==> config.mk <==
export PLATFORM = ihp-sg13g2
export DESIGN_NAME = csr_reg_file
export DESIGN_NICKNAME = d
export VERILOG_FILES = /design/src/rtl/csr_reg_file_pkg.sv /design/src/rtl/csr_reg_file_counter64.sv /design/src/rtl/csr_reg_file.sv
export SDC_FILE = /design/constraint.sdc
export NUM_CORES = 1
export LEC_CHECK = 0
export ABC_AREA = 1
export BUFFER_PORTS_ARGS = -buffer_cell sg13g2_buf_2
export CORE_UTILIZATION = 49
export CTS_CLUSTER_DIAMETER = 80
export DETAILED_ROUTE_END_ITERATION = 8
export PLACE_DENSITY = 0.9
export SLEW_MARGIN = 5
export SYNTH_ARGS = -nofsm -noshare
export SYNTH_HDL_FRONTEND = slang
export SYNTH_HIERARCHICAL = 1
export SYNTH_SLANG_ARGS = --single-unit
==> constraint.sdc <==
create_clock -name clk_i -period 1 [get_ports clk_i]
set_input_delay 0.05 -clock clk_i [delete_from_list [all_inputs] [get_ports clk_i]]
set_output_delay 0.05 -clock clk_i [all_outputs]
set_load 0.02 [all_outputs]
==> src/rtl/csr_reg_file_pkg.sv <==
// csr_reg_file_pkg
// Shared definitions for the machine-mode CSR block: data width, CSR
// addresses, mstatus bit positions, writable-field masks and the fixed misa
// value. Imported by csr_reg_file and csr_counter64.
package csr_reg_file_pkg;

  localparam int unsigned DATA_WIDTH = 32;
  localparam logic [DATA_WIDTH-1:0] ZERO = '0;

  localparam logic [11:0] CSR_MSTATUS   = 12'h300;
  localparam logic [11:0] CSR_MISA      = 12'h301;
  localparam logic [11:0] CSR_MIE       = 12'h304;
  localparam logic [11:0] CSR_MTVEC     = 12'h305;
  localparam logic [11:0] CSR_MSCRATCH  = 12'h340;
  localparam logic [11:0] CSR_MEPC      = 12'h341;
  localparam logic [11:0] CSR_MCAUSE    = 12'h342;
  localparam logic [11:0] CSR_MIP       = 12'h344;
  localparam logic [11:0] CSR_MCYCLE    = 12'hB00;
  localparam logic [11:0] CSR_MINSTRET  = 12'hB02;
  localparam logic [11:0] CSR_MCYCLEH   = 12'hB80;
  localparam logic [11:0] CSR_MINSTRETH = 12'hB82;
  localparam logic [11:0] CSR_MVENDORID = 12'hF11;
  localparam logic [11:0] CSR_MARCHID   = 12'hF12;
  localparam logic [11:0] CSR_MIMPID    = 12'hF13;
  localparam logic [11:0] CSR_MHARTID   = 12'hF14;

  localparam int unsigned MSTATUS_MIE    = 3;
  localparam int unsigned MSTATUS_MPIE   = 7;
  localparam int unsigned MSTATUS_MPP_LO = 11;
  localparam int unsigned MSTATUS_MPP_HI = 12;

  localparam int unsigned IRQ_SW_BIT    = 3;
  localparam int unsigned IRQ_TIMER_BIT = 7;
  localparam int unsigned IRQ_EXT_BIT   = 11;

  localparam logic [DATA_WIDTH-1:0] MIE_WMASK   = 32'h0000_0888;
  localparam logic [DATA_WIDTH-1:0] MTVEC_WMASK = 32'hFFFF_FFFD;
  localparam logic [DATA_WIDTH-1:0] MEPC_WMASK  = 32'hFFFF_FFFC;
  localparam logic [DATA_WIDTH-1:0] MISA_VALUE  = 32'h4000_0100;

  // mstatus as seen by software: MPP is hardwired to machine mode.
  function automatic logic [DATA_WIDTH-1:0] mstatus_view(input logic mie,
                                                          input logic mpie);
    logic [DATA_WIDTH-1:0] v;
    v = ZERO;
    v[MSTATUS_MPP_HI:MSTATUS_MPP_LO] = 2'b11;
    v[MSTATUS_MIE]  = mie;
    v[MSTATUS_MPIE] = mpie;
    return v;
  endfunction

endpackage

==> src/rtl/csr_reg_file_counter64.sv <==
// csr_counter64
// 64-bit free-running counter with an increment enable and independent
// low/high half write strobes. A write to either half takes priority over the
// increment for the whole counter; the other half simply holds.
// Ports:
//   clk_i, rst_n_i   clock, async active-low reset
//   inc_en_i         increment by one this cycle
//   we_lo_i, we_hi_i write bits 31:0 / 63:32 with wdata_i
//   wdata_i          write data
//   count_o          current count
module csr_counter64
  import csr_reg_file_pkg::*;
(
  input  logic                  clk_i,
  input  logic                  rst_n_i,
  input  logic                  inc_en_i,
  input  logic                  we_lo_i,
  input  logic                  we_hi_i,
  input  logic [DATA_WIDTH-1:0] wdata_i,
  output logic [63:0]           count_o
);

  logic [63:0] count_q;

  always_ff @(posedge clk_i or negedge rst_n_i) begin
    if (!rst_n_i) begin
      count_q <= '0;
    end else if (we_lo_i) begin
      count_q <= {count_q[63:32], wdata_i};
    end else if (we_hi_i) begin
      count_q <= {wdata_i, count_q[31:0]};
    end else if (inc_en_i) begin
      count_q <= count_q + 64'd1;
    end
  end

  assign count_o = count_q;

endmodule

==> src/rtl/csr_reg_file.sv <==
// csr_reg_file
// Machine-mode CSR storage. Returns the addressed CSR combinationally and
// commits software writes, trap entry and mret updates at the next rising
// edge. Also captures raw interrupt lines into mip and (optionally) keeps
// the 64-bit mcycle/minstret counters.
// Build option: define CSR_COUNTERS_EN to implement mcycle/minstret; without
// it those addresses stay mapped, read 0 and ignore writes.
// Ports:
//   clk_i, rst_n_i                      clock, async active-low reset
//   csr_raddr_i / csr_rdata_o           read address / combinational data
//   illegal_csr_o                       read address is unmapped
//   csr_we_i, csr_waddr_i, csr_wdata_i  software write
//   inst_retire_i                       instruction retired this cycle
//   trap_we_i, trap_mepc_i, trap_mcause_i  trap entry
//   mret_i                              mret this cycle
//   ext_irq_i, timer_irq_i, sw_irq_i    raw interrupt lines
//   mtvec_o, mepc_o                     current trap vector / return PC
//   global_int_en_o                     mstatus.MIE
//   irq_pending_o                       any enabled interrupt pending
module csr_reg_file
  import csr_reg_file_pkg::*;
#(
  parameter int unsigned           HART_ID     = 0,
  parameter logic [DATA_WIDTH-1:0] RESET_MTVEC = 32'h0000_0000
) (
  input  logic                  clk_i,
  input  logic                  rst_n_i,
  input  logic [11:0]           csr_raddr_i,
  output logic [DATA_WIDTH-1:0] csr_rdata_o,
  output logic                  illegal_csr_o,
  input  logic                  csr_we_i,
  input  logic [11:0]           csr_waddr_i,
  input  logic [DATA_WIDTH-1:0] csr_wdata_i,
  input  logic                  inst_retire_i,
  input  logic                  trap_we_i,
  input  logic [DATA_WIDTH-1:0] trap_mepc_i,
  input  logic [DATA_WIDTH-1:0] trap_mcause_i,
  input  logic                  mret_i,
  input  logic                  ext_irq_i,
  input  logic                  timer_irq_i,
  input  logic                  sw_irq_i,
  output logic [DATA_WIDTH-1:0] mtvec_o,
  output logic [DATA_WIDTH-1:0] mepc_o,
  output logic                  global_int_en_o,
  output logic                  irq_pending_o
);

  logic                  mstatus_mie_q;
  logic                  mstatus_mpie_q;
  logic [DATA_WIDTH-1:0] mtvec_q;
  logic [DATA_WIDTH-1:0] mepc_q;
  logic [DATA_WIDTH-1:0] mcause_q;
  logic [DATA_WIDTH-1:0] mscratch_q;
  logic [DATA_WIDTH-1:0] mie_q;
  logic [DATA_WIDTH-1:0] mip_q;
  logic [DATA_WIDTH-1:0] irq_vec;
  logic                  sw_we;

  // Trap entry and mret own the cycle; any software write alongside them is lost.
  assign sw_we = csr_we_i & ~trap_we_i & ~mret_i;

  always_comb begin
    irq_vec                = ZERO;
    irq_vec[IRQ_SW_BIT]    = sw_irq_i;
    irq_vec[IRQ_TIMER_BIT] = timer_irq_i;
    irq_vec[IRQ_EXT_BIT]   = ext_irq_i;
  end

  always_ff @(posedge clk_i or negedge rst_n_i) begin
    if (!rst_n_i) begin
      mstatus_mie_q  <= 1'b0;
      mstatus_mpie_q <= 1'b0;
      mtvec_q        <= RESET_MTVEC;
      mepc_q         <= ZERO;
      mcause_q       <= ZERO;
      mscratch_q     <= ZERO;
      mie_q          <= ZERO;
      mip_q          <= ZERO;
    end else begin
      mip_q <= irq_vec;
      if (trap_we_i) begin
        mepc_q         <= trap_mepc_i & MEPC_WMASK;
        mcause_q       <= trap_mcause_i;
        mstatus_mpie_q <= mstatus_mie_q;
        mstatus_mie_q  <= 1'b0;
      end else if (mret_i) begin
        mstatus_mie_q  <= mstatus_mpie_q;
        mstatus_mpie_q <= 1'b1;
      end else if (sw_we) begin
        case (csr_waddr_i)
          CSR_MSTATUS: begin
            mstatus_mie_q  <= csr_wdata_i[MSTATUS_MIE];
            mstatus_mpie_q <= csr_wdata_i[MSTATUS_MPIE];
          end
          CSR_MIE:      mie_q      <= csr_wdata_i & MIE_WMASK;
          CSR_MTVEC:    mtvec_q    <= csr_wdata_i & MTVEC_WMASK;
          CSR_MEPC:     mepc_q     <= csr_wdata_i & MEPC_WMASK;
          CSR_MCAUSE:   mcause_q   <= csr_wdata_i;
          CSR_MSCRATCH: mscratch_q <= csr_wdata_i;
          default: ;
        endcase
      end
    end
  end

`ifdef CSR_COUNTERS_EN
  logic [63:0] mcycle;
  logic [63:0] minstret;

  csr_counter64 u_mcycle (
    .clk_i    (clk_i),
    .rst_n_i  (rst_n_i),
    .inc_en_i (1'b1),
    .we_lo_i  (sw_we && (csr_waddr_i == CSR_MCYCLE)),
    .we_hi_i  (sw_we && (csr_waddr_i == CSR_MCYCLEH)),
    .wdata_i  (csr_wdata_i),
    .count_o  (mcycle)
  );

  csr_counter64 u_minstret (
    .clk_i    (clk_i),
    .rst_n_i  (rst_n_i),
    .inc_en_i (inst_retire_i),
    .we_lo_i  (sw_we && (csr_waddr_i == CSR_MINSTRET)),
    .we_hi_i  (sw_we && (csr_waddr_i == CSR_MINSTRETH)),
    .wdata_i  (csr_wdata_i),
    .count_o  (minstret)
  );
`else
  logic unused_retire;
  assign unused_retire = inst_retire_i;
`endif

  // No bypass from the write port: execute computes wdata from this value.
  always_comb begin
    csr_rdata_o   = ZERO;
    illegal_csr_o = 1'b0;
    case (csr_raddr_i)
      CSR_MSTATUS:   csr_rdata_o = mstatus_view(mstatus_mie_q, mstatus_mpie_q);
      CSR_MISA:      csr_rdata_o = MISA_VALUE;
      CSR_MIE:       csr_rdata_o = mie_q;
      CSR_MTVEC:     csr_rdata_o = mtvec_q;
      CSR_MSCRATCH:  csr_rdata_o = mscratch_q;
      CSR_MEPC:      csr_rdata_o = mepc_q;
      CSR_MCAUSE:    csr_rdata_o = mcause_q;
      CSR_MIP:       csr_rdata_o = mip_q;
      CSR_MVENDORID: csr_rdata_o = ZERO;
      CSR_MARCHID:   csr_rdata_o = ZERO;
      CSR_MIMPID:    csr_rdata_o = ZERO;
      CSR_MHARTID:   csr_rdata_o = DATA_WIDTH'(HART_ID);
`ifdef CSR_COUNTERS_EN
      CSR_MCYCLE:    csr_rdata_o = mcycle[31:0];
      CSR_MCYCLEH:   csr_rdata_o = mcycle[63:32];
      CSR_MINSTRET:  csr_rdata_o = minstret[31:0];
      CSR_MINSTRETH: csr_rdata_o = minstret[63:32];
`else
      CSR_MCYCLE:    csr_rdata_o = ZERO;
      CSR_MCYCLEH:   csr_rdata_o = ZERO;
      CSR_MINSTRET:  csr_rdata_o = ZERO;
      CSR_MINSTRETH: csr_rdata_o = ZERO;
`endif
      default:       illegal_csr_o = 1'b1;
    endcase
  end

  assign mtvec_o         = mtvec_q;
  assign mepc_o          = mepc_q;
  assign global_int_en_o = mstatus_mie_q;
  assign irq_pending_o   = |(mie_q & mip_q);

endmodule
==> impl_results.md, run 1 <==
* Outcome: complete, but fails checks
* Failing checks: fanout limit, setup timing
* Crit path DAT at 1150 ps
* WHS at 85.5 ps
* Static Leak at 579 nW
* DRC viols at 0
* Pins Over Slew Limit at 0
* # IOs at approximately 230
* Max-fanout violation count at 1
* CTS root buf: buf_8
* Via density at 6.44
* Setup WS pre-CTS at -179 ps
* Fillers at 890
* # H-tree levels at 5
* Pwr Density at 737 nW/um^2
* Synthesis Warnings at 3
* Reg2Reg Setup Slack at 390 ps
* Crit-path cells: buf_16 -> nor2_2 -> nand3_1 -> nor2_2 -> nand2_2 -> buf_8 -> buf_16 -> nor2b_1 -> a21oi_1 -> nand2_1 -> buf_2
* # port buffers at 221
* Mapped Cells at approximately 1000
* Antenna diodes at 0
* CP delay by family, top: simple AND/OR/NAND/NOR gates
* Max Cap Viol at 0
* Die area at 40100 um^2
* Slowest CP cell: nor2_2
* DP HPWL at 29.3 mm
* Slew HR at 90.7%
* CTS clock-pin slew for the worst setup and hold paths at 20 ps
* Syn_area_per_cell at 13.6 um^2
* Initial core utilization at ~50%
* Vias at 9753
* CTS max path bufs at 3
* CP Capture Type: primary output
* Drt initial violations at between 1000 and 1500
* Detail Route Antenna Nets at 0
* Total power at 16.1 mW
* Well tap count at 0
* Total GRT Usage at 15.0%
* Layout cell share with drive strength beyond 1 at around a third
* Final WS setup at -197 ps
* Core Box Area at 26800 um^2
* Clock Sinks at around 130
* Chip height at 200 um
* Critical Path Max Stage Delay at 160 ps
* Top cells by area, synth: dfrbpq_1, nand2_1, o21ai_1, nand3_1, inv_1
* Critical path buffer and inverter count at 4
* Fmax at 836 MHz
* Initial antenna violation count at 0
* Worst-margin pin slew at 233 ps
* Hold/Removal Path Class: input pin to async pin
* Worst reg2reg startpoint: mscratch_q[28]
* Netlist cell types at 23
* Synthesis-stage register bit count at 133
* Synthesized cell area at 13400 um^2
* Crit Path Max Fanout at 7
* Worst r2r dst: mscratch_q[28]
* Clock latency on the worst-skew pair at 360 ps
* Wirelength per Cell at 32.6 um
* Largest net degree at the start of global routing at 17
* Area leader, netlist: dfrbpq_1
* Global-route wire length before repair at just under 70 mm
* RSZ-0062 raised after global routing: true
* Aggregate global routing overflow at 0
* Layout area overhead at 62.5%
* Worst endpoint required time at between 900 and 1000 ps
* Detailed Routing Iterations Pass 1 at 5
* Sequential area share after synthesis at 48.6%
* Reg2Reg Depth at 2
* Fin crit share at 120%
* CP startpoint kind: input pin
* Placer Congestion at 0.565
* Chip width at between 200 and 250 um
* Setup Skew at 0.0130 ps
* Post-synth top area share at 48.6%
* Max rail drop VDD at 38800 uV
* Total Wirelength at around 49 mm
* Vias in the first global route at between 8000 and 9000
* Nets@finish at 1640
* Total CTS buffers at 49
* CP Class: input pin to primary output
* Tmin final at 1200 ps
* Row count at 43
* Final hold violation count at 0
* CTS tree: done
* Final setup vio count at 33
placed cells by master, fill, tap and decap left out, types with 19 or more instances in the layout:
master         Yosys  final
buf_1             25     92
buf_4              5     22
nor2b_2            0     41
o21ai_1          132    132
buf_8              6    103
dfrbpq_1         133    133
a21oi_2            0     34
buf_2             25    237
nand2_2            3     31
nand3_1           96     96
nor2b_1           60     19
dlygate4sd3_1      0    100
inv_1            110    112
nand2_1          299    271
buf_16             0     28
per-stage QoR:
| step | util [%] | instance area (um^2) | setup TNS [ps] | cells |
|---|---|---|---|---|
| 3_3_place_gp | 63.9 | 17100 | -12660 | 1336 |
| 4_1_cts | 78.2 | 20900 | -1450 | 1508 |
| 2_1_floorplan | - | 13400 | 0 | 988 |
| 5_1_grt | 81.4 | 21800 | -5280 | 1514 |
| 3_5_place_dp | 64.0 | 17100 | -17550 | 1338 |
| 6_report | 81.4 | 21800 | -3600 | 1514 |
registers in the layout, summed over array words and instances (netlist names):
register / flops
mie_q: 3
mip_q: 3
mtvec_o: 31
mepc_o: 30
mcause_q: 32
mscratch_q: 32
mstatus_mpie_q: 1
global_int_en_o: 1
Yosys cell counts:
cell,count
nand2_1,299
dfrbpq_1,133
o21ai_1,132
inv_1,110
nand3_1,96
nor2b_1,60
a21oi_1,48
buf_1,25
buf_2,25
nor2_1,23
buf_8,6
buf_4,5
nor3_2,5
nand2_2,3
nand3b_1,3
nor2_2,3
nor3_1,3
nand2b_1,2
a22oi_1,1
inv_2,1
nand4_1,1
nor4_1,1
tielo,1
power breakdown:
part | total [mW] | switching [mW] | internal, mW
clock network | 6.82 | 2.06 | 4.75
registers | 7.63 | 0.137 | 7.49
logic | 1.61 | 0.741 | 0.867
logic make-up (layout without fill, tap and decap cells):
| kind of cell | Yosys count | count (layout) | share of synthesized area, % |
|---|---|---|---|
| and+or+nand+nor | 499 | 499 | 29.9 |
| DFF | 133 | 133 | 48.6 |
| AOI/OAI and AO/OA | 181 | 181 | 12.3 |
| other | 1 | 3 | 0.0542 |
| buffers and inverters | 172 | 698 | 9.17 |
routing by layer:
layer	vias up	GRT usage, %	wire [um]
Metal3	852	20.1	17900
Metal4	12	1.87	6260
Metal5	-	0	29
Metal1	4316	-	-
Metal2	4573	40.3	25200
final cells by class:
type | count | area, um^2 | share of cell area [%]
clock buffers | 49 | 1500 | 6.91
repair buffers | 533 | 6970 | 32.0
tie cells | 3 | 21.8 | 0.100
clock inverters | 5 | 27.2 | 0.125
flip-flops and latches | 133 | 6520 | 29.9
multi-input cells | 680 | 6130 | 28.1
inverters | 111 | 615 | 2.82
worst max path at each step:
| stage | from | to | slack, ps | cells past startpoint |
|---|---|---|---|---|
| after detailed placement | csr_raddr_i[3] | csr_rdata_o[19] | -180 | 12 |
| after global routing | csr_raddr_i[9] | csr_rdata_o[3] | -270 | 14 |
| after CTS | csr_raddr_i[5] | csr_rdata_o[3] | -80 | 11 |
| after global placement | csr_waddr_i[7] | mscratch_q[17] | -130 | 9 |
| final | csr_raddr_i[7] | csr_rdata_o[15] | -200 | 11 |
| after floorplan | trap_we_i | mcause_q[10] | 20 | 10 |
timing repair:
item                       in CTS  in global routing
gates resized for setup        74                113
setup endpoints to repair      33                 34
setup buffers                  17                  7
pin swaps                      17                 32
hold endpoints to repair      133                  0
hold buffers                  100                  0
Power figures use the tool's default switching activity.
==> run 2, diff against run 1 <==
- CORE_ASPECT_RATIO: default -> 0.75
==> impl_results.md, run 2 (synthesized netlist as in run 1, its figures left out) <==
* CTS clock-pin slew for the worst setup and hold paths at 20 ps (about the same)
* CP Capture Type: primary output
* Initial antenna violation count at 0 (unchanged)
* Final hold violation count at 0 (unchanged)
* Final setup vio count at 33 (unchanged)
* Setup Skew at 0.0101 ps (-0.00286 ps)
* Slowest CP cell: nor3_2
* Outcome: complete, but fails checks
* Finished Layout Cells at 1498 (-1.1%)
* Crit-path cells: buf_2 -> inv_1 -> nand2_2 -> nor3_2 -> nand2_2 -> buf_8 -> buf_16 -> nor2b_1 -> a21oi_1 -> nand2_1 -> buf_2
* Clock Sinks at 133 (unchanged)
* Crit Path Max Fanout at 7 (unchanged)
* Die area at 40300 um^2 (+0.30%)
* GR Util Metal2 at 37.5% (-2.8 points)
* # H-tree levels at 5 (unchanged)
* Final core occ at 79.7% (-1.7 points)
* Global routing usage on Metal4 at 1.53% (-0.34 points)
* Failing checks: fanout limit, setup timing
* Fmax at 881 MHz (+5.4%)
* Layout cell share with drive strength beyond 1 at 30.5% (-3.7 points)
* Total Wirelength at 45.3 mm (-8.3%)
* Core Box Area at 26700 um^2 (-0.41%)
* GR peak layer: Metal2
* CTS tree: done
* # port buffers at 221 (unchanged)
* Tmin final at 1140 ps (-61.1 ps)
* Chip width at 226 um (+13%)
* Chip height at 178 um (-11%)
* Well tap count at 0 (unchanged)
* RSZ-0062 raised after global routing: true
* Max rail drop VDD at 25200 uV (-35%)
* Global-route wire length before repair at 65.4 mm (-3.5%)
* Detail Route Antenna Nets at 0 (unchanged)
* Max Cap Viol at 0 (unchanged)
* DRC viols at 0 (unchanged)
* CP delay by family, top: simple AND/OR/NAND/NOR gates
* # IOs at 228 (unchanged)
* Largest net degree at the start of global routing at 17 (unchanged)
* Slew HR at 89.8% (-0.96 points)
* DP HPWL at 30.1 mm (+2.5%)
* Reg2Reg Setup Slack at 430 ps (+40 ps)
* Clock latency on the worst-skew pair at 370 ps (about the same)
* Critical path buffer and inverter count at 5 (+1)
* Initial core utilization at 50.3% (+0.20 points)
* Pwr Density at 751 nW/um^2 (+1.9%)
* CP Class: input pin to primary output
* Max-fanout violation count at 1 (unchanged)
* Worst endpoint required time at 950 ps (about the same)
* Total CTS buffers at 49 (unchanged)
* Nets@finish at 1624 (-0.98%)
* Worst-margin pin slew at 257 ps (+24.1 ps)
* Vias in the first global route at 8696 (-3.1%)
* Placer Congestion at 0.582 (+3.0%)
* Placed Instances at 1333 (-0.37%)
* Detailed Routing Iterations Pass 1 at 5 (unchanged)
* Critical Path Max Stage Delay at 160 ps (about the same)
* Setup TNS Final at -2770 ps (+831 ps)
* Commonest non-fill, non-tap cell in the layout: nand2_1
* GR Util Metal3 at 20.7% (+0.62 points)
* Pins Over Slew Limit at 0 (unchanged)
* Final WS setup at -136 ps (+61.1 ps)
* Crit path DAT at 1090 ps (-60 ps)
* Vias at 9100 (-6.7%)
* Layout area overhead at 58.5%
* Fin crit share at 114% (-6.1 points)
* Static Leak at 593 nW (+2.4%)
* CP startpoint kind: input pin
* Total GRT Usage at 14.4% (-0.60 points)
* Aggregate global routing overflow at 0 (unchanged)
* CTS root buf: buf_8
* Row count at 37 (-14%)
* Antenna diodes at 0 (unchanged)
* Wirelength per Cell at 30.2 um (-7.3%)
* Hold/Removal Path Class: input pin to flop
* CTS max path bufs at 3 (unchanged)
* WHS at 82.6 ps (-2.83 ps)
* Drt initial violations at 972 (-7.0%)
* Setup WS pre-CTS at -156 ps (+23.4 ps)
* Via density at 6.07 (-5.7%)
* Most frequent cells in the layout: nand2_1, buf_2, dfrbpq_1
[run 2: changes by cell type in the layout (fill, tap and decap cells not counted), moves of 2 or more]
cell     previous run  this run
a21oi_1            14        36
a21oi_2            34        12
buf_16             28        26
buf_2             237       230
buf_4              22        25
buf_8             103        95
nand2_1           271       273
nand2_2            31        29
nor2b_1            19        40
nor2b_2            41        20
[run 2: final cells by class]
cell class	count	area (um^2)
Clock buffer	49	1500
Clock inverter	5	27.2
Fill cell	930	5410
Inverter	111	610
Multi-Input combinational cell	680	5920
Sequential cell	133	6520
Tie cell	3	21.8
Timing Repair Buffer	517	6640
[run 2: stage by stage]
stage	cell area (um^2)	power, mW
floorplan	13400	8.17
global placement	17200	8.80
detailed placement	17200	8.85
CTS	20700	15.8
global route	21200	16.3
finish	21200	16.0
[run 2: repair_timing]
item / CTS / global route
hold endpoints to repair: 134 / 0
endpoints found under the setup margin: 33 / 33
pin swaps: 14 / 17
resized for setup: 54 / 66
cloned: 0 / 0
hold buffers: 99 / 0
setup buffers: 5 / 8
[run 2: path summary, 6_finish.rpt]
path,startpoint,endpoint,depth (start not counted)
worst min register to register,mscratch_q[23],mscratch_q[23],2
worst max register to register,global_int_en_o,mstatus_mpie_q,4
worst min-delay path,mret_i,global_int_en_o,6
min in group asynchronous,rst_n_i,mscratch_q[28],2
max in group asynchronous,rst_n_i,mcause_q[11],4
worst max-delay path,csr_raddr_i[3],csr_rdata_o[21],11
[run 2: routing by layer]
| metal | vias to the layer above | wire, um | share of wire, % |
|---|---|---|---|
| Metal5 | - | 102 | 0.23 |
| Metal4 | 14 | 3870 | 8.5 |
| Metal3 | 568 | 18400 | 41 |
| Metal2 | 4243 | 23000 | 51 |
| Metal1 | 4275 | - | - |
[run 2: power breakdown]
| part | switching (mW) | internal (mW) |
|---|---|---|
| clock | 2.03 | 4.75 |
| combinational | 0.705 | 0.832 |
| sequential | 0.136 | 7.50 |
| total | 2.87 | 13.1 |
[run 2: worst register-to-register path: cells and delay by family, from the launching register on]
kind	cells	stage delay (ps)
flip-flops	1	220
AND/OR/NAND/NOR	4	230
==> run 3, diff against run 2 <==
- CORE_UTILIZATION: 49 -> 35
- PLACE_DENSITY: 0.9 -> 0.7
==> impl_results.md, run 3 (synthesized netlist as in run 1, its figures left out) <==
* Outcome: complete, but fails checks
* Failing checks: fanout limit, setup timing
* Wirelength per Cell at 26.6 um (-12%)
* Hold/Removal Path Class: input pin to flop
* Nets@finish at 1617 (-0.43%)
* Static Leak at 1230 nW (+110%)
* Via density at 5.45 (-10%)
* # IOs at 228 (unchanged)
* Fin crit share at 112% (-1.9 points)
* Global-route wire length before repair at 58.9 mm (-9.9%)
* Chip height at 204 um (+15%)
* Layout cell share with drive strength beyond 1 at 30.5% (about the same)
* Worst-margin pin slew at 259 ps (+2.11 ps)
* Antenna diodes at 0 (unchanged)
* Worst endpoint required time at 950 ps (about the same)
* Row count at 44 (+19%)
* CTS clock-pin slew for the worst setup and hold paths at 30 ps (about the same)
* Die area at 53300 um^2 (+32%)
* Commonest non-fill, non-tap cell in the layout: nand2_1
* Drt initial violations at 379 (-61%)
* Final hold violation count at 0 (unchanged)
* CP Class: input pin to primary output
* WHS at 54.3 ps (-28.3 ps)
* Clock latency on the worst-skew pair at 370 ps (about the same)
* CTS tree: done
* Placer Congestion at 0.571 (-1.9%)
* Fillers at 1985 (+110%)
* Total CTS buffers at 49 (unchanged)
* Internal power at 13.1 mW (about the same)
* Tmin final at 1120 ps (-18.9 ps)
* Flop pwr share at 48.0% (+0.2 points)
* Detailed Routing Iterations Pass 1 at 4 (-1)
* Final Cell Area at 21100 um^2 (-0.83%)
* Total Wirelength at 39.7 mm (-12%)
* Total GRT Usage at 9.59% (-4.8 points)
* Layout area overhead at 57.2%
* Slew HR at 89.7% (about the same)
* CP startpoint kind: input pin
* Pwr Density at 753 nW/um^2 (+0.25%)
* Core Box Area at 37500 um^2 (+41%)
* Max Cap Viol at 0 (unchanged)
* Final setup vio count at 33 (unchanged)
* Chip width at 261 um (+15%)
* Max-fanout violation count at 1 (unchanged)
* Vias at 8122 (-11%)
* CTS root buf: buf_8
* Vias in the first global route at 8426 (-3.1%)
* Setup Skew at 0.0805 ps (+0.0703 ps)
* Detail Route Antenna Nets at 0 (unchanged)
* RSZ-0062 raised after global routing: true
* DP HPWL at 30.0 mm (-0.27%)
* Metal4 wire length at 834 um (-78%)
* Initial antenna violation count at 0 (unchanged)
* Metal3 wire len at 18.6 mm (+1.3%)
* WL Metal2 at 20.3 mm (-12%)
* Well tap count at 0 (unchanged)
* DRC viols at 0 (unchanged)
* CTS max path bufs at 3 (unchanged)
* Initial core utilization at 35.7% (-15 points)
* Final core occ at 56.1% (-24 points)
* Sw frac at 17.4% (-0.56 points)
* Clk network pwr share at 42.5% (about the same)
* Aggregate global routing overflow at 0 (unchanged)
* Pins Over Slew Limit at 0 (unchanged)
* # H-tree levels at 5 (unchanged)
* Fmax at 895 MHz (+1.7%)
* Clock Sinks at 133 (unchanged)
* Largest net degree at the start of global routing at 17 (unchanged)
* Crit path DAT at 1070 ps (-20 ps)
* Setup TNS Final at -2630 ps (+134 ps)
* Post-DP Area at 17100 um^2 (-0.21%)
* Most frequent cells in the layout: nand2_1, buf_2, o21ai_1, dfrbpq_1, inv_1
* # port buffers at 221 (unchanged)
* Max rail drop VDD at 19200 uV (-24%)
* Crit Path Max Fanout at 8 (+1)
* Comb pwr share at 9.4% (-0.2 points)
* Final WS setup at -117 ps (+18.9 ps)
* CP Capture Type: primary output
* Sw power at 2.77 mW (-3.7%)
[run 3: critical path, cell delays in order]
cell and delay [ps]:
buf_16 60, nor2_2 60, nand3_1 140, buf_1 120, nor3_2 170, buf_8 140, buf_8 90, nand2_1 50
nand3_1 60, buf_2 110
[run 3: path summary, 6_finish.rpt]
kind | from | endpoint | slack [ps] | cells past startpoint
max reg2reg | mstatus_mpie_q | global_int_en_o | 430 | 4
max in group asynchronous | rst_n_i | mtvec_o[18] | 270 | 4
max | csr_raddr_i[5] | csr_rdata_o[30] | -120 | 10
min | mret_i | global_int_en_o | 50 | 6
min reg2reg | mscratch_q[4] | mscratch_q[4] | 290 | 2
min in group asynchronous | rst_n_i | mtvec_o[26] | 330 | 2
[run 3: final cells by class]
class,count,area (um^2),share of cell area [%]
sequential,133,6520,30.9
timing repair buffer,510,6480,30.8
multi-input combinational,680,5910,28.0
clock buffer,49,1500,7.14
inverter,111,610,2.89
clock inverter,5,27.2,0.129
tie,3,21.8,0.103
[run 3: per-layer routing]
layer | GRT usage, % | share of wire [%] | vias to the layer above
Metal5 | 0 | 0 | -
Metal4 | 0.0900 | 2.1 | 0
Metal2 | 22.5 | 51 | 3710
Metal1 | - | - | 4258
Metal3 | 16.4 | 47 | 154
[run 3: repair_timing]
action,CTS,global route
setup buffers,7,3
setup endpoints to repair,33,34
hold buffers,99,0
resized for setup,38,71
pin swaps,8,12
endpoints found under the hold margin,137,0
[run 3: power groups by stage]
stage / clock network, mW / logic, mW / registers, mW
6_report: 6.75 / 1.49 / 7.62
5_1_grt: 7.02 / 1.61 / 7.64
4_1_cts: 6.75 / 1.44 / 7.62
3_5_place_dp: 0 / 1.18 / 7.66
3_3_place_gp: 0 / 1.16 / 7.67
2_1_floorplan: 0 / 0.473 / 7.70
[run 3: per-stage QoR]
stage          power, mW  std cells  setup slack (ps)
6_report            15.9       1491              -117
5_1_grt             16.3       1491              -178
4_1_cts             15.8       1489             -86.6
3_5_place_dp        8.84       1329              -199
3_3_place_gp        8.83       1329              -213
2_1_floorplan       8.17        988              17.5
